Note: the PDK is modified. The flow below ran on ASAP7 with modified .lib files, in which the cells' delays, pin capacitances and power were randomly rescaled. The results are therefore not those of the original ASAP7. The other PDK files (.lef, .gds, wire RC) are unchanged.

### src/rtl/apb_mem_slave_p.sv
// APB4 completer in front of a byte-lane-writable register-file memory.
// Adds configurable widths/depth, programmable wait states and PSLVERR decode.
module apb_mem_slave_p #(
  parameter int ADDR_W      = 32,
  parameter int DATA_W      = 32,
  parameter int DEPTH       = 32,
  parameter int WAIT_STATES = 0
) (
  input  logic                PCLK,
  input  logic                PRESET,
  input  logic                PSEL,
  input  logic                PENABLE,
  input  logic [ADDR_W-1:0]   PADDR,
  input  logic                PWRITE,
  input  logic [DATA_W-1:0]   PWDATA,
  input  logic [DATA_W/8-1:0] PSTRB,
  output logic [DATA_W-1:0]   PRDATA,
  output logic                PREADY,
  output logic                PSLVERR,
  output logic                state_dbg
);

  localparam int STRB_W = DATA_W / 8;
  localparam int BL     = $clog2(STRB_W);
  localparam int IDX_W  = (DEPTH > 1) ? $clog2(DEPTH) : 1;
  localparam int CMP_W  = ADDR_W + 12;

  // Handshake: a transfer is accepted on an edge with PSEL=1, PENABLE=0
  // (setup) and completes on the edge where PSEL=1, PENABLE=1 and PREADY=1.
  // PREADY/PSLVERR are decoded from registered state only.
  typedef enum logic {
    IDLE   = 1'b0,
    ACCESS = 1'b1
  } state_t;

  state_t              state_q;
  state_t              state_d;
  logic                load;
  logic                dec;
  logic                complete;
  logic [3:0]          wait_cnt;
  logic [ADDR_W-1:0]   word_idx;
  logic                misaligned;
  logic                out_of_range;
  logic                err_d;
  logic [IDX_W-1:0]    idx_q;
  logic                write_q;
  logic [DATA_W-1:0]   wdata_q;
  logic [STRB_W-1:0]   strb_q;
  logic                err_q;
  logic [DATA_W-1:0]   mem [DEPTH];

  assign word_idx     = PADDR >> BL;
  assign misaligned   = (PADDR & ADDR_W'(STRB_W - 1)) != '0;
  // Full upper address bits take part in the range check; no aliasing.
  assign out_of_range = CMP_W'(word_idx) >= CMP_W'(DEPTH);
  assign err_d        = misaligned | out_of_range;

  always_comb begin
    state_d  = state_q;
    load     = 1'b0;
    dec      = 1'b0;
    complete = 1'b0;
    case (state_q)
      IDLE: begin
        if (PSEL && !PENABLE) begin
          load    = 1'b1;
          state_d = ACCESS;
        end
      end
      ACCESS: begin
        if (!PSEL) begin
          state_d = IDLE;
        end else if (!PENABLE) begin
          // Setup seen mid-access: drop the old transfer and restart.
          load = 1'b1;
        end else if (wait_cnt != 4'd0) begin
          dec = 1'b1;
        end else begin
          complete = 1'b1;
          state_d  = IDLE;
        end
      end
      default: state_d = IDLE;
    endcase
  end

  always_ff @(posedge PCLK or posedge PRESET) begin
    if (PRESET) begin
      state_q  <= IDLE;
      wait_cnt <= 4'd0;
      idx_q    <= '0;
      write_q  <= 1'b0;
      wdata_q  <= '0;
      strb_q   <= '0;
      err_q    <= 1'b0;
      PRDATA   <= '0;
    end else begin
      state_q <= state_d;
      if (load) begin
        idx_q    <= word_idx[IDX_W-1:0];
        write_q  <= PWRITE;
        wdata_q  <= PWDATA;
        strb_q   <= PSTRB;
        err_q    <= err_d;
        wait_cnt <= 4'(WAIT_STATES);
        if (!PWRITE) begin
          PRDATA <= err_d ? '0 : mem[word_idx[IDX_W-1:0]];
        end
      end else if (dec) begin
        wait_cnt <= wait_cnt - 4'd1;
      end
    end
  end

  always_ff @(posedge PCLK or posedge PRESET) begin
    if (PRESET) begin
      for (int i = 0; i < DEPTH; i++) begin
        mem[i] <= '0;
      end
    end else if (complete && write_q && !err_q) begin
      for (int b = 0; b < STRB_W; b++) begin
        if (strb_q[b]) begin
          mem[idx_q][8*b +: 8] <= wdata_q[8*b +: 8];
        end
      end
    end
  end

  assign PREADY    = (state_q == ACCESS) && (wait_cnt == 4'd0);
  assign PSLVERR   = PREADY && err_q;
  assign state_dbg = (state_q == ACCESS);

endmodule

### config.mk
export PLATFORM = asap7
export DESIGN_NAME = apb_mem_slave_p
export DESIGN_NICKNAME = d
export VERILOG_FILES = /design/src/rtl/apb_mem_slave_p.sv
export SDC_FILE = /design/constraint.sdc
export NUM_CORES = 2
export LEC_CHECK = 0
export ABC_CLOCK_PERIOD_IN_PS = 6370
export BC_NLDM_LIB_FILES = /design/modified/asap7sc7p5t_AO_RVT_FF_nldm_211120.lib /design/modified/asap7sc7p5t_INVBUF_RVT_FF_nldm_220122.lib /design/modified/asap7sc7p5t_OA_RVT_FF_nldm_211120.lib /design/modified/asap7sc7p5t_SIMPLE_RVT_FF_nldm_211120.lib /design/modified/asap7sc7p5t_SEQ_RVT_FF_nldm_220123.lib
export BUFFER_PORTS_ARGS = -buffer_cell BUFx2_ASAP7_75t_R
export CORE_MARGIN = 1
export CORE_UTILIZATION = 35
export CORNER = BC
export CTS_BUF_LIST = BUFx4_ASAP7_75t_R BUFx8_ASAP7_75t_R BUFx16f_ASAP7_75t_R
export CTS_CLUSTER_SIZE = 16
export DETAILED_ROUTE_END_ITERATION = 10
export GPL_TIMING_DRIVEN = 1
export PLACE_DENSITY = 0.54
export SYNTH_ARGS = -nofsm -noshare
export SYNTH_HDL_FRONTEND = slang
export SYNTH_SLANG_ARGS = --single-unit
### constraint.sdc
# times in ps, capacitances in fF
create_clock -name PCLK -period 6370 [get_ports PCLK]
set_input_delay 955.5 -clock PCLK [delete_from_list [all_inputs] [get_ports PCLK]]
set_output_delay 955.5 -clock PCLK [all_outputs]
set_load 0.5 [all_outputs]
### asap7_excerpts/config.mk
# Excerpt of asap7/config.mk
# A value set with ?= is a default, which the design's own settings replace.
export DONT_USE_CELLS          = *x1p*_ASAP7* *xp*_ASAP7*
export DONT_USE_CELLS          += SDF* ICG*
export IO_PLACER_H             ?= M4
export IO_PLACER_V             ?= M5
export PLACE_DENSITY ?= 0.60
export MIN_ROUTING_LAYER       ?= M2
export MIN_CLK_ROUTING_LAYER   ?= M4
export MAX_ROUTING_LAYER       ?= M7
### asap7_excerpts/tech.lef
# Excerpt of asap7/lef/asap7_tech_1x_201209.lef
LAYER M2
  TYPE ROUTING ;
  DIRECTION HORIZONTAL ;
  WIDTH 0.018 ;
  PITCH 0.045 0.036 ;
END M2
LAYER M3
  TYPE ROUTING ;
  DIRECTION VERTICAL ;
  PITCH 0.036 ;
  WIDTH 0.018 ;
END M3
LAYER M4
  TYPE ROUTING ;
  DIRECTION HORIZONTAL ;
  PITCH 0.048 ;
  WIDTH 0.024 ;
END M4
LAYER M5
  TYPE ROUTING ;
  DIRECTION VERTICAL ;
  PITCH 0.048 ;
  WIDTH 0.024 ;
END M5
LAYER M6
  TYPE ROUTING ;
  DIRECTION HORIZONTAL ;
  PITCH 0.064 ;
  WIDTH 0.032 ;
END M6
LAYER M7
  TYPE ROUTING ;
  DIRECTION VERTICAL ;
  PITCH 0.064 ;
  WIDTH 0.032 ;
  TYPE ROUTING ;
  DIRECTION VERTICAL ;
END M7
# Excerpt of asap7/lef/asap7sc7p5t_28_R_1x_220121a.lef
SITE asap7sc7p5t
  CLASS CORE ;
  SIZE 0.054 BY 0.270 ;
END asap7sc7p5t
### asap7_excerpts/setRC.tcl
# Excerpt of asap7/setRC.tcl
# Resistance in kohm and capacitance in fF, per um of wire. Final timing uses extracted values instead.
set_layer_rc -layer M2 -resistance 4.62311E-02 -capacitance 1.84542E-01
set_layer_rc -layer M3 -resistance 3.63251E-02 -capacitance 1.53955E-01
set_layer_rc -layer M4 -resistance 2.03083E-02 -capacitance 1.89434E-01
set_layer_rc -layer M5 -resistance 1.93005E-02 -capacitance 1.71593E-01
set_layer_rc -layer M6 -resistance 1.18619E-02 -capacitance 1.76146E-01
set_layer_rc -layer M7 -resistance 1.25311E-02 -capacitance 1.47030E-01
set_wire_rc -signal -resistance 3.23151E-02 -capacitance 1.73323E-01
set_wire_rc -clock -resistance 5.13971E-02 -capacitance 1.44549E-01
### asap7_excerpts/modified/cells.lib
/* modified .lib (not the original values) */
/* An excerpt, not the whole library; the values are the modified ones that the flow read. It holds,
   for a selection of cell families, the type with the most total area after synthesis. It also
   covers part of the worst setup path after layout. Delay tables are given for some arcs of that
   path, cut to the rows and columns near its slews and loads. Where several tables fit an arc's
   edges, the slowest sets its delay; tables that set no delay on this path are left out. The other
   tables are samples, cut to their first index points. Units and nominal conditions, the same in
   each file, are given once. Other cells, attributes and tables are omitted. */
/* /design/modified/asap7sc7p5t_AO_RVT_FF_nldm_211120.lib (modified) */
library (asap7sc7p5t_AO_RVT_FF_nldm_211120) {
  delay_model : table_lookup;
  capacitive_load_unit (1,ff);
  leakage_power_unit : "1pW";
  time_unit : "1ps";
  voltage_unit : "1V";
  nom_voltage : 0.77;
  lu_table_template (delay_template_7x7_x1) {
    variable_1 : input_net_transition;
    variable_2 : total_output_net_capacitance;
  }
  power_lut_template (power_template_7x7_x1) {
    variable_1 : input_transition_time;
    variable_2 : total_output_net_capacitance;
  }
  cell (AOI21x1_ASAP7_75t_R) {
    area : 0.11664;
    leakage_power () {
      value : 109.07;
    }
    pin (Y) {
      direction : output;
      function : "(!A1 * !B) + (!A2 * !B)";
      max_capacitance : 23.04;
      timing () {
        related_pin : "A1";
        timing_sense : negative_unate;
        timing_type : combinational;
        cell_rise (delay_template_7x7_x1) {
          index_1 ("5, 10, 20");
          index_2 ("0.36, 0.72, 1.44");
          values ( \
            "7.75858, 9.10568, 11.6724", \
            "8.98086, 10.4784, 13.0896", \
            "10.6531, 12.3775, 15.4561" \
          );
        }
      }
      internal_power () {
        related_pin : "B";
        when : "(!A1 * !A2)";
        rise_power (power_template_7x7_x1) {
          index_1 ("5, 10, 20");
          index_2 ("0.36, 0.72");
          values ( \
            "0.480704, 0.487781", \
            "0.472614, 0.476541", \
            "0.478897, 0.480301" \
          );
        }
      }
    }
    pin (A1) {
      direction : input;
      capacitance : 0.967036;
    }
    pin (A2) {
      direction : input;
      capacitance : 0.850021;
    }
    pin (B) {
      direction : input;
      capacitance : 0.968464;
    }
  }
}
/* /design/modified/asap7sc7p5t_INVBUF_RVT_FF_nldm_220122.lib (modified) */
library (asap7sc7p5t_INVBUF_RVT_FF_nldm_211120) {
  lu_table_template (delay_template_7x7_x1) {
    variable_1 : input_net_transition;
    variable_2 : total_output_net_capacitance;
  }
  cell (BUFx2_ASAP7_75t_R) {
    area : 0.0729;
    leakage_power () {
      value : 127.859;
    }
    pin (Y) {
      direction : output;
      function : "A";
      max_capacitance : 92.16;
    }
    pin (A) {
      direction : input;
      capacitance : 0.600124;
    }
  }
  cell (BUFx6f_ASAP7_75t_R) {
    area : 0.1458;
    pin (Y) {
      direction : output;
      function : "A";
      max_capacitance : 184.32;
      timing () {
        related_pin : "A";
        timing_sense : positive_unate;
        timing_type : combinational;
        cell_fall (delay_template_7x7_x1) {
          index_1 ("40, 80, 160, 320");
          index_2 ("46.08, 92.16");
          values ( \
            "77.7744, 113.501", \
            "91.0334, 126.854", \
            "109.474, 145.067", \
            "136.747, 172.479" \
          );
        }
      }
    }
    pin (A) {
      direction : input;
      capacitance : 1.38649;
    }
  }
  cell (BUFx8_ASAP7_75t_R) {
    area : 0.17496;
    pin (Y) {
      direction : output;
      function : "A";
      max_capacitance : 368.64;
      timing () {
        related_pin : "A";
        timing_sense : positive_unate;
        timing_type : combinational;
        cell_fall (delay_template_7x7_x1) {
          index_1 ("5, 10, 20");
          index_2 ("23.04, 46.08, 92.16");
          values ( \
            "49.0312, 63.7451, 91.3025", \
            "52.2354, 66.9428, 94.5318", \
            "59.0619, 73.7913, 101.231" \
          );
        }
      }
    }
    pin (A) {
      direction : input;
      capacitance : 0.975731;
    }
  }
  cell (INVx1_ASAP7_75t_R) {
    area : 0.04374;
    leakage_power () {
      value : 54.7952;
    }
    pin (Y) {
      direction : output;
      function : "!A";
      max_capacitance : 46.08;
      timing () {
        related_pin : "A";
        timing_sense : negative_unate;
        timing_type : combinational;
        cell_rise (delay_template_7x7_x1) {
          index_1 ("5, 10");
          index_2 ("0.72, 1.44, 2.88");
          values ( \
            "8.95762, 12.3636, 19.0332", \
            "11.5067, 15.264, 21.9035" \
          );
        }
      }
    }
    pin (A) {
      direction : input;
      capacitance : 0.772599;
    }
  }
}
/* /design/modified/asap7sc7p5t_OA_RVT_FF_nldm_211120.lib (modified) */
library (asap7sc7p5t_OA_RVT_FF_nldm_211120) {
  lu_table_template (delay_template_7x7_x1) {
    variable_1 : input_net_transition;
    variable_2 : total_output_net_capacitance;
  }
  cell (OA211x2_ASAP7_75t_R) {
    area : 0.11664;
    leakage_power () {
      value : 159.311;
    }
    pin (Y) {
      direction : output;
      function : "(A1 * B * C) + (A2 * B * C)";
      max_capacitance : 92.16;
    }
    pin (A1) {
      direction : input;
      capacitance : 0.622341;
    }
    pin (A2) {
      direction : input;
      capacitance : 0.655982;
    }
    pin (B) {
      direction : input;
      capacitance : 0.50257;
    }
    pin (C) {
      direction : input;
      capacitance : 0.51435;
    }
  }
  cell (OA33x2_ASAP7_75t_R) {
    area : 0.1458;
    pin (Y) {
      direction : output;
      function : "(A1 * B1) + (A1 * B2) + (A1 * B3) + (A2 * B1) + (A2 * B2) + (A2 * B3) + (A3 * B1) + (A3 * B2) + (A3 * B3)";
      max_capacitance : 92.16;
      timing () {
        related_pin : "B2";
        timing_sense : positive_unate;
        timing_type : combinational;
        when : "(A1 * !A2 * !A3 * !B1 * !B3)";
        cell_rise (delay_template_7x7_x1) {
          index_1 ("10, 20");
          index_2 ("1.44, 2.88");
          values ( \
            "27.58, 31.2616", \
            "31.7574, 35.3981" \
          );
        }
      }
    }
    pin (A1) {
      direction : input;
      capacitance : 0.665311;
    }
    pin (A2) {
      direction : input;
      capacitance : 0.631818;
    }
    pin (A3) {
      direction : input;
      capacitance : 0.705573;
    }
    pin (B1) {
      direction : input;
      capacitance : 0.704763;
    }
    pin (B2) {
      direction : input;
      capacitance : 0.682424;
    }
    pin (B3) {
      direction : input;
      capacitance : 0.746217;
    }
  }
}
/* /design/modified/asap7sc7p5t_SIMPLE_RVT_FF_nldm_211120.lib (modified) */
library (asap7sc7p5t_SIMPLE_RVT_FF_nldm_250407) {
  lu_table_template (delay_template_7x7) {
    variable_1 : input_net_transition;
    variable_2 : total_output_net_capacitance;
  }
  power_lut_template (power_template_7x7) {
    variable_1 : input_transition_time;
    variable_2 : total_output_net_capacitance;
  }
  cell (AND2x2_ASAP7_75t_R) {
    area : 0.08748;
    cell_leakage_power : 185.521;
    leakage_power () {
      value : 185.521;
    }
    pin (Y) {
      direction : output;
      function : "(A * B)";
      max_capacitance : 92.16;
    }
    pin (A) {
      direction : input;
      capacitance : 0.667322;
    }
    pin (B) {
      direction : input;
      capacitance : 0.680873;
    }
  }
  cell (AND5x1_ASAP7_75t_R) {
    area : 0.11664;
    pin (Y) {
      direction : output;
      function : "(A * B * C * D * E)";
      max_capacitance : 368.64;
      timing () {
        related_pin : "D";
        timing_sense : positive_unate;
        timing_type : combinational;
        cell_rise (delay_template_7x7) {
          index_1 ("5, 10, 20");
          index_2 ("5.76, 11.52, 23.04");
          values ( \
            "64.3778, 88.254, 133.956", \
            "65.524, 89.4237, 135.149", \
            "67.5101, 91.3792, 137.108" \
          );
        }
      }
    }
    pin (A) {
      direction : input;
      capacitance : 0.667622;
    }
    pin (B) {
      direction : input;
      capacitance : 0.614826;
    }
    pin (C) {
      direction : input;
      capacitance : 0.613159;
    }
    pin (D) {
      direction : input;
      capacitance : 0.612779;
    }
    pin (E) {
      direction : input;
      capacitance : 0.661278;
    }
  }
  cell (NAND2x1_ASAP7_75t_R) {
    area : 0.08748;
    cell_leakage_power : 104.423;
    leakage_power () {
      value : 104.423;
    }
    pin (Y) {
      direction : output;
      function : "(!A) + (!B)";
      max_capacitance : 46.08;
      timing () {
        related_pin : "A";
        timing_sense : negative_unate;
        timing_type : combinational;
        cell_rise (delay_template_7x7) {
          index_1 ("80, 160, 320");
          index_2 ("0.72, 1.44");
          values ( \
            "37.561, 44.2676", \
            "52.9962, 61.8969", \
            "78.2358, 89.6549" \
          );
        }
      }
      internal_power () {
        related_pin : "B";
        rise_power (power_template_7x7) {
          index_1 ("5, 10");
          index_2 ("0.72, 1.44, 2.88");
          values ( \
            "0.274532, 0.300152, 0.323594", \
            "0.250389, 0.272617, 0.298472" \
          );
        }
      }
    }
    pin (A) {
      direction : input;
      capacitance : 1.04661;
    }
    pin (B) {
      direction : input;
      capacitance : 1.04813;
    }
  }
  cell (NOR2x1_ASAP7_75t_R) {
    area : 0.08748;
    cell_leakage_power : 110.554;
    leakage_power () {
      value : 110.554;
    }
    pin (Y) {
      direction : output;
      function : "(!A * !B)";
      max_capacitance : 46.08;
      timing () {
        related_pin : "A";
        timing_sense : negative_unate;
        timing_type : combinational;
        cell_rise (delay_template_7x7) {
          index_1 ("5, 10");
          index_2 ("0.72, 1.44");
          values ( \
            "10.6399, 13.6022", \
            "12.551, 15.6079" \
          );
        }
      }
    }
    pin (A) {
      direction : input;
      capacitance : 0.947813;
    }
    pin (B) {
      direction : input;
      capacitance : 0.960645;
    }
  }
  cell (OR3x1_ASAP7_75t_R) {
    area : 0.08748;
    cell_leakage_power : 170.368;
    leakage_power () {
      value : 170.368;
    }
    pin (Y) {
      direction : output;
      function : "(A) + (B) + (C)";
      max_capacitance : 46.08;
      timing () {
        related_pin : "C";
        timing_sense : positive_unate;
        timing_type : combinational;
        cell_rise (delay_template_7x7) {
          index_1 ("20, 40, 80");
          index_2 ("0.72, 1.44, 2.88");
          values ( \
            "16.9502, 19.4077, 23.9639", \
            "20.4706, 22.9163, 27.4606", \
            "24.8497, 27.3792, 31.9485" \
          );
        }
      }
    }
    pin (A) {
      direction : input;
      capacitance : 0.529493;
    }
    pin (B) {
      direction : input;
      capacitance : 0.496681;
    }
    pin (C) {
      direction : input;
      capacitance : 0.523477;
    }
  }
  cell (TIEHIx1_ASAP7_75t_R) {
    area : 0.04374;
    cell_leakage_power : 2.02374;
    leakage_power () {
      value : 2.02374;
    }
    pin (H) {
      direction : output;
      function : "1";
    }
  }
  cell (XOR2x2_ASAP7_75t_R) {
    area : 0.16038;
    cell_leakage_power : 392.723;
    leakage_power () {
      value : 392.723;
    }
    pin (Y) {
      direction : output;
      function : "(A * !B) + (!A * B)";
      max_capacitance : 92.16;
      timing () {
        related_pin : "A";
        timing_sense : non_unate;
        timing_type : combinational;
        cell_rise (delay_template_7x7) {
          index_1 ("5, 10");
          index_2 ("1.44, 2.88");
          values ( \
            "30.5122, 33.927", \
            "32.4503, 35.8706" \
          );
        }
      }
    }
    pin (A) {
      direction : input;
      capacitance : 0.926118;
    }
    pin (B) {
      direction : input;
      capacitance : 1.00602;
    }
  }
}
/* /design/modified/asap7sc7p5t_SEQ_RVT_FF_nldm_220123.lib (modified) */
library (asap7sc7p5t_SEQ_RVT_FF_nldm_220123) {
  lu_table_template (delay_template_7x7) {
    variable_1 : input_net_transition;
    variable_2 : total_output_net_capacitance;
  }
  power_lut_template (passive_power_template_7x1) {
    variable_1 : input_transition_time;
  }
  cell (DFFASRHQNx1_ASAP7_75t_R) {
    area : 0.37908;
    leakage_power () {
      value : 510.998;
    }
    pin (QN) {
      direction : output;
      function : "IQN";
      max_capacitance : 46.08;
      timing () {
        related_pin : "CLK";
        timing_sense : non_unate;
        timing_type : rising_edge;
        cell_rise (delay_template_7x7) {
          index_1 ("5, 10");
          index_2 ("0.72, 1.44");
          values ( \
            "66.1296, 72.4517", \
            "68.8416, 75.1818" \
          );
        }
      }
    }
    pin (CLK) {
      direction : input;
      capacitance : 0.387427;
      internal_power () {
        when : "(!D * !RESETN * !SETN * !QN)";
        rise_power (passive_power_template_7x1) {
          index_1 ("5, 10");
          values ( \
            "0.578685, 0.570312" \
          );
        }
      }
    }
    pin (D) {
      direction : input;
      capacitance : 0.48004;
    }
    pin (RESETN) {
      direction : input;
      capacitance : 0.61824;
    }
    pin (SETN) {
      direction : input;
      capacitance : 0.896634;
    }
    ff (IQN,IQNN) {
      clear : "!SETN";
      clocked_on : "CLK";
      next_state : "!D";
      preset : "!RESETN";
    }
  }
}
The following results are with the modified .lib, not the original.
## Yosys cells after proc, flatten, opt, wreduce, memory -nomap -nowiden

Cells that the tools add are included.

| cells by class | value |
|---|---|
| add/subtract/negate cells | 1 |
| order comparisons | 4 |
| muxes and demuxes | 40 |
| bitwise operators | 5 |
| reduce and logical (&&, ||, !) cells | 13 |

Operators with widths:

| kind | number |
|---|---|
| $mux W1024 | 7 |
| $bwmux W1024 | 4 |
| $demux W32 S5 | 4 |
| $bmux W32 S5 | 1 |
| $mux W32 | 4 |
| $reduce_bool A32 Y1 | 1 |
| $ge A30 B6 Y1 const B | 1 |
| $mux W24 | 1 |
| $mux W16 | 1 |
| $mux W1 | 13 |
| $ge A6 B6 Y1 const B | 2 |
| $not A5 Y6 | 2 |
| $mux W4 | 2 |
| $mux W8 | 1 |
| $logic_and A1 B1 Y1 | 6 |
| $lt A6 B1 Y1 const B | 1 |
| $logic_not A4 Y1 | 1 |
| $pmux W1 S2 | 2 |
| $reduce_bool A4 Y1 | 1 |
| $sub A4 B1 Y4 const B | 1 |
| $logic_not A1 Y1 | 2 |
| $not A1 Y1 | 2 |
| $reduce_and A2 Y1 | 1 |
| $reduce_bool A2 Y1 | 1 |
| $or A1 B1 Y1 | 1 |

| storage, ports and cells | value |
|---|---|
| bits in registers | 1104 |
| output and inout port bits | 35 |
| logic and storage cells | 103 |

## Logic depth before layout (Yosys ltp)

| depth | value |
|---|---|
| depth after elaboration | 16 |
| gate-level depth with buffers | 9 |

## Least setup slack after synthesis

No wires, ideal clock.

| timing path | value |
|---|---|
| path kind | input port to flip-flop |
| start point | input PADDR[3] |
| end point | register PRDATA[10] |
| setup time | 26.3 ps |
| arrival time | 1253.5 ps |
| setup slack | 5090.2 ps |
| stages | 8 |
| buffers on the path | 4 |
| cell sequence | BUFx3 > BUFx3 > BUFx2 > BUFx2 > OA211x2 > OA33x2 > AND5x1 > OR3x1 |

| on the way | value |
|---|---|
| word-level cells in the longest chain between the ends | 5 |
| elaborated cells between the ends (all ways) | 7 |
| those cells by class | order compare: 1; mux: 4; bitwise: 2 |

RTL lines:

| element | line | source |
|---|---|---|
| from (decl) | 13 | `input logic [ADDR_W-1:0] PADDR,` |
| parallel branches: the longest is 4 deep, another holds $ge A30 B6 Y1 | n/a |  |
| $mux W32 * | 108 | `PRDATA <= err_d ? '0 : mem[word_idx[IDX_W-1:0]];` |
| to (signal assigned) | 108 |  |
| to (decl) | 17 | `output logic [DATA_W-1:0] PRDATA,` |

Mark *: on every way between the ends. The select of a mux whose other input is x is not followed.
A chain may end at the register's enable or synchronous reset.

## Final worst setup path

Same ends and word-level chain as after synthesis.

## Use of the excerpt's cells after synthesis

Instances and area:

| library cell | number | area of all instances (sq um) |
|---|---|---|
| DFFASRHQNx1 | 1104 | 418.504 |
| NAND2x1 | 1088 | 95.178 |
| AOI21x1 | 514 | 59.953 |
| OA211x2 | 512 | 59.720 |
| AND2x2 | 524 | 45.840 |
| BUFx2 | 387 | 28.212 |
| INVx1 | 564 | 24.669 |
| OA33x2 | 128 | 18.662 |
| AND5x1 | 52 | 6.065 |
| NOR2x1 | 37 | 3.237 |
| OR3x1 | 37 | 3.237 |
| BUFx6f | 18 | 2.624 |
| XOR2x2 | 1 | 0.160 |
| TIEHIx1 | 1 | 0.044 |
| types not in the excerpt (22) | 927 | 95.586 |
| all cells | 5894 | 861.693 |

## Cell delays on the worst setup path of the routed design

With extracted wires. A load is pins plus wire; the timer also models wire resistance, so a delay can differ from the table's value at that load.

| start of the path | value |
|---|---|
| path kind | input port to flip-flop |
| input arrival | 955.5 ps |

Arc by arc:

| library cell | pins | transitions | wire delay to the input (ps) | input slew (ps) | output load (fF) | cell delay (ps) | arrival at the output (ps) |
|---|---|---|---|---|---|---|---|
| BUFx8 | A -> Y | fall -> fall | 0.1 | 0.4 | 76.59 | 56.2 | 1011.8 |
| BUFx6f | A -> Y | fall -> fall | 38.3 | 167.5 | 80.57 | 123.1 | 1173.3 |
| BUFx6f | A -> Y | fall -> fall | 26.7 | 180.6 | 66.97 | 117.2 | 1317.2 |
| BUFx6f | A -> Y | fall -> fall | 34.2 | 169.7 | 65.64 | 112.3 | 1463.7 |
| BUFx6f | A -> Y | fall -> fall | 3.6 | 137.5 | 76.80 | 113.4 | 1580.7 |
| NAND2x1 | A -> Y | fall -> rise | 27.6 | 176.1 | 0.81 | 56.7 | 1665.0 |
| OA211x2 | B -> Y | rise -> rise | 0.1 | 56.8 | 0.87 | 37.4 | 1702.5 |
| OA33x2 | B2 -> Y | rise -> rise | 0.1 | 17.6 | 0.94 | 29.5 | 1732.1 |
| AND5x1 | D -> Y | rise -> rise | 0.1 | 15.0 | 0.67 | 45.4 | 1777.6 |
| OR3x1 | C -> Y | rise -> rise | 0.1 | 21.0 | 0.60 | 16.7 | 1794.4 |

| at the end point | value |
|---|---|
| arrival time | 1794.4 ps |
| required time | 6495.4 ps |
| setup slack | 4701.0 ps |

The following results are with the modified .lib, not the original.
==> impl_metrics.json <==
{
  "wire_per_inst_um": 3.308,
  "drc": 0,
  "tightestPinTransition_ps": 293.6,
  "cts_buffers": 78,
  "nNetsFinal": 6819,
  "antenna_left": 0,
  "p_leak_uw": 0.9632,
  "synth_top_area_share_pct": 48.57,
  "gr-total-overflow": 0,
  "hpwl_mm": 15.00,
  "setup_violations": 0,
  "hold_viol": 0,
  "drt_first_pass_iters": 5,
  "area_growth_pct": 7.299,
  "async_reset_ff_share_pct": 100.0,
  "start_util_pct": 35.18,
  "wl_mm": 23.85,
  "final_max_slew_viol_count": 0,
  "cp_cell_sequence": "BUFx8 -> BUFx6f -> BUFx6f -> BUFx6f -> BUFx6f -> NAND2x1 -> OA211x2 -> OA33x2 -> AND5x1 -> OR3x1",
  "yosys-top-cells-area": "DFFASRHQNx1 (49%), NAND2x1 (11%), AOI21x1 (7.0%)",
  "final_util_pct": 37.75,
  "setup_tns_ps": 0,
  "core_area_um2": 2449,
  "port_buffers": 107,
  "slew_headroom_pct": 8.255,
  "critPathSlowestCell": "BUFx6f",
  "ir_worst_vdd_v": 0.0003104,
  "cts.repair.resized": 0,
  "htree_levels": 3,
  "drt-initial-drc-count": 1812,
  "hold_class": "flip-flop to flip-flop",
  "cts.hold.buffers_added": 0,
  "clkSinkCount": 1104,
  "skew_ps": 14.17,
  "grt_max_degree": 105,
  "powerDensity_nw_per_um2": 657.0,
  "syn_inst": 5894,
  "yosysWarnings": 1,
  "die_h_um": 51.62,
  "grt_pass1_wl_mm": 33.85,
  "clkLatencyLatePin_ps": 158,
  "clk_pin_slew_ps": 19,
  "via_count": 60184,
  "fin_hold_ws_ps": 66.34,
  "yosysUniqueCellTypes": 36,
  "rows": 183,
  "syn_area_um2": 861.7,
  "synth_top_area_cell": "DFFASRHQNx1",
  "cts_tree": "done",
  "diodes": 0,
  "arrival_ps": 1794,
  "dieWidth_um": 51.62,
  "avgSynthCellArea_um2": 0.1462,
  "ioPinCount": 108,
  "endpoint_kind": "flip-flop",
  "path_common_cell": "BUFx6f",
  "fmax_mhz": 599.2,
  "ctsRootBufferMaster": "BUFx16f",
  "outcome": "finished clean",
  "drive_gt1_share_pct": 30.97,
  "cp_max_fo": 79,
  "cpPeakStageDelay_ps": 123,
  "seq_area_frac_synth_pct": 48.57,
  "max_cap_violations": 0,
  "grt_setup_unrepaired": "no",
  "die-area_um2": 2664,
  "cts_setup_buffers": 0,
  "ys_seq_elements": 1104,
  "ys.flop_type": "DFFASRHQNx1",
  "crit_required_ps": 6495,
  "clk_path_buf_depth": 3,
  "criticalPathCategory": "input pin to flip-flop",
  "grt_pass1_vias": 50357,
  "gp_congestion": 0.5773,
  "vias_per_cell": 8.348,
  "start_kind": "input pin",
  "grtUsageTotal_pct": 10.45,
  "fin_crit_sh_pct": 26.20,
  "layout_min_cycle_time_ps": 1669
}
-- per-stage QoR --
step / setup slack, ps / cells / cell area [um^2] / power, uW
6_report: 4701 / 7209 / 924.6 / 607.4
5_1_grt: 4694 / 7209 / 924.6 / 620.8
4_1_cts: 4785 / 7209 / 924.6 / 609.6
3_5_place_dp: 4616 / 7124 / 897.6 / 390.1
3_3_place_gp: 4620 / 7124 / 897.6 / 390.1
2_1_floorplan: 2729 / 6997 / 909.9 / 425.4
-- synth_stat cells (all sizes together), types with 3 or more instances --
library cell / number
INV: 566
OR4: 9
AND4: 39
OA211: 512
AOI21: 514
OR3: 37
BUF: 530
AO211: 4
OA33: 128
AND5: 53
AND3: 136
NOR2: 37
OR5: 3
AND2: 528
OR2: 4
DFFASRHQN: 1104
OA21: 554
NAND2: 1128
-- power by group --
part           switching (uW)  internal, uW  leakage [uW]
clock network            86.8           140        0.0404
registers                2.00           317         0.339
logic                    43.0          17.8         0.584
total                     132           475         0.963
-- flip-flops by register name (all words and copies together) (netlist names) --
name / cells
idx_q: 5
wait_cnt: 4
PRDATA: 32
write_q: 1
strb_q: 4
wdata_q: 32
state_dbg: 1
mem: 1024
err_q: 1
-- logic make-up (layout without fill, tap and decap cells) --
logic type      count (synthesis)  count (layout)  synth area share, %
xor+xnor                        1               1              0.01861
compound gates               1715            1715                22.76
other cells                     1            1104             0.005076
simple gates                 1977            1977                20.73
buf+inv                      1096             850                7.915
flops                        1104            1104                48.57
-- per-layer routing --
metal / global-route usage (%) / wire (um) / vias up
M7: 0 / 7 / -
M6: 0 / 3 / 6
M5: 1.412 / 431 / 12
M4: 2.413 / 2245 / 285
M3: 21.07 / 11650 / 3823
M2: 26.22 / 9509 / 35814
M1: - / - / 20244
-- final cells by class --
type                       count  area [um^2]
timing repair buffer         199        17.28
clock buffer                  83        26.62
tie                         1104        48.29
tap                          458        13.36
clock inverter                 2       0.3791
fill                       11777         1525
sequential                  1104        418.5
inverter                     566        24.92
multi-input combinational   3693        375.2
-- critical path, delay by kind of cell --
kind | cells | cell delay [ps]
and+or+nand+nor | 3 | 119
AOI/OAI and AO/OA | 2 | 67
buffers and inverters | 5 | 522
-- layout by cell type, fill, tap and decap left out, types with 2 or more instances in the layout --
cell type	count
NOR2x1	36
AO21x1	2
AND3x1	115
OR4x1	9
OA21x2	554
INVx1	558
BUFx3	71
NAND2x1	1084
AND2x2	524
TIEHIx1	1104
AND3x2	20
NOR3x1	2
AND2x4	4
BUFx8	2
AND4x1	38
AO211x2	4
INVx2	5
NAND2x2	44
INVx3	3
INVx11	2
OR2x2	4
OR5x1	3
BUFx16f	83
BUFx6f	21
OR3x1	37
OA211x2	512
AOI21x1	514
AND5x1	52
OA33x2	128
BUFx2	105
DFFASRHQNx1	1104
-- final timing paths --
path	start	endpoint	slack, ps	depth (start not counted)
worst max-delay path	PADDR[3]	PRDATA[10]	4701	10
worst min-delay path	mem[296]	mem[296]	66	1
max in group asynchronous	PRESET	mem[527]	5050	5
worst min register to register	mem[296]	mem[296]	66	1
min in group asynchronous	PRESET	mem[231]	823	2
worst max register to register	wait_cnt[0]	mem[934]	5746	6
Note: power is estimated with default switching activity, not from simulation.
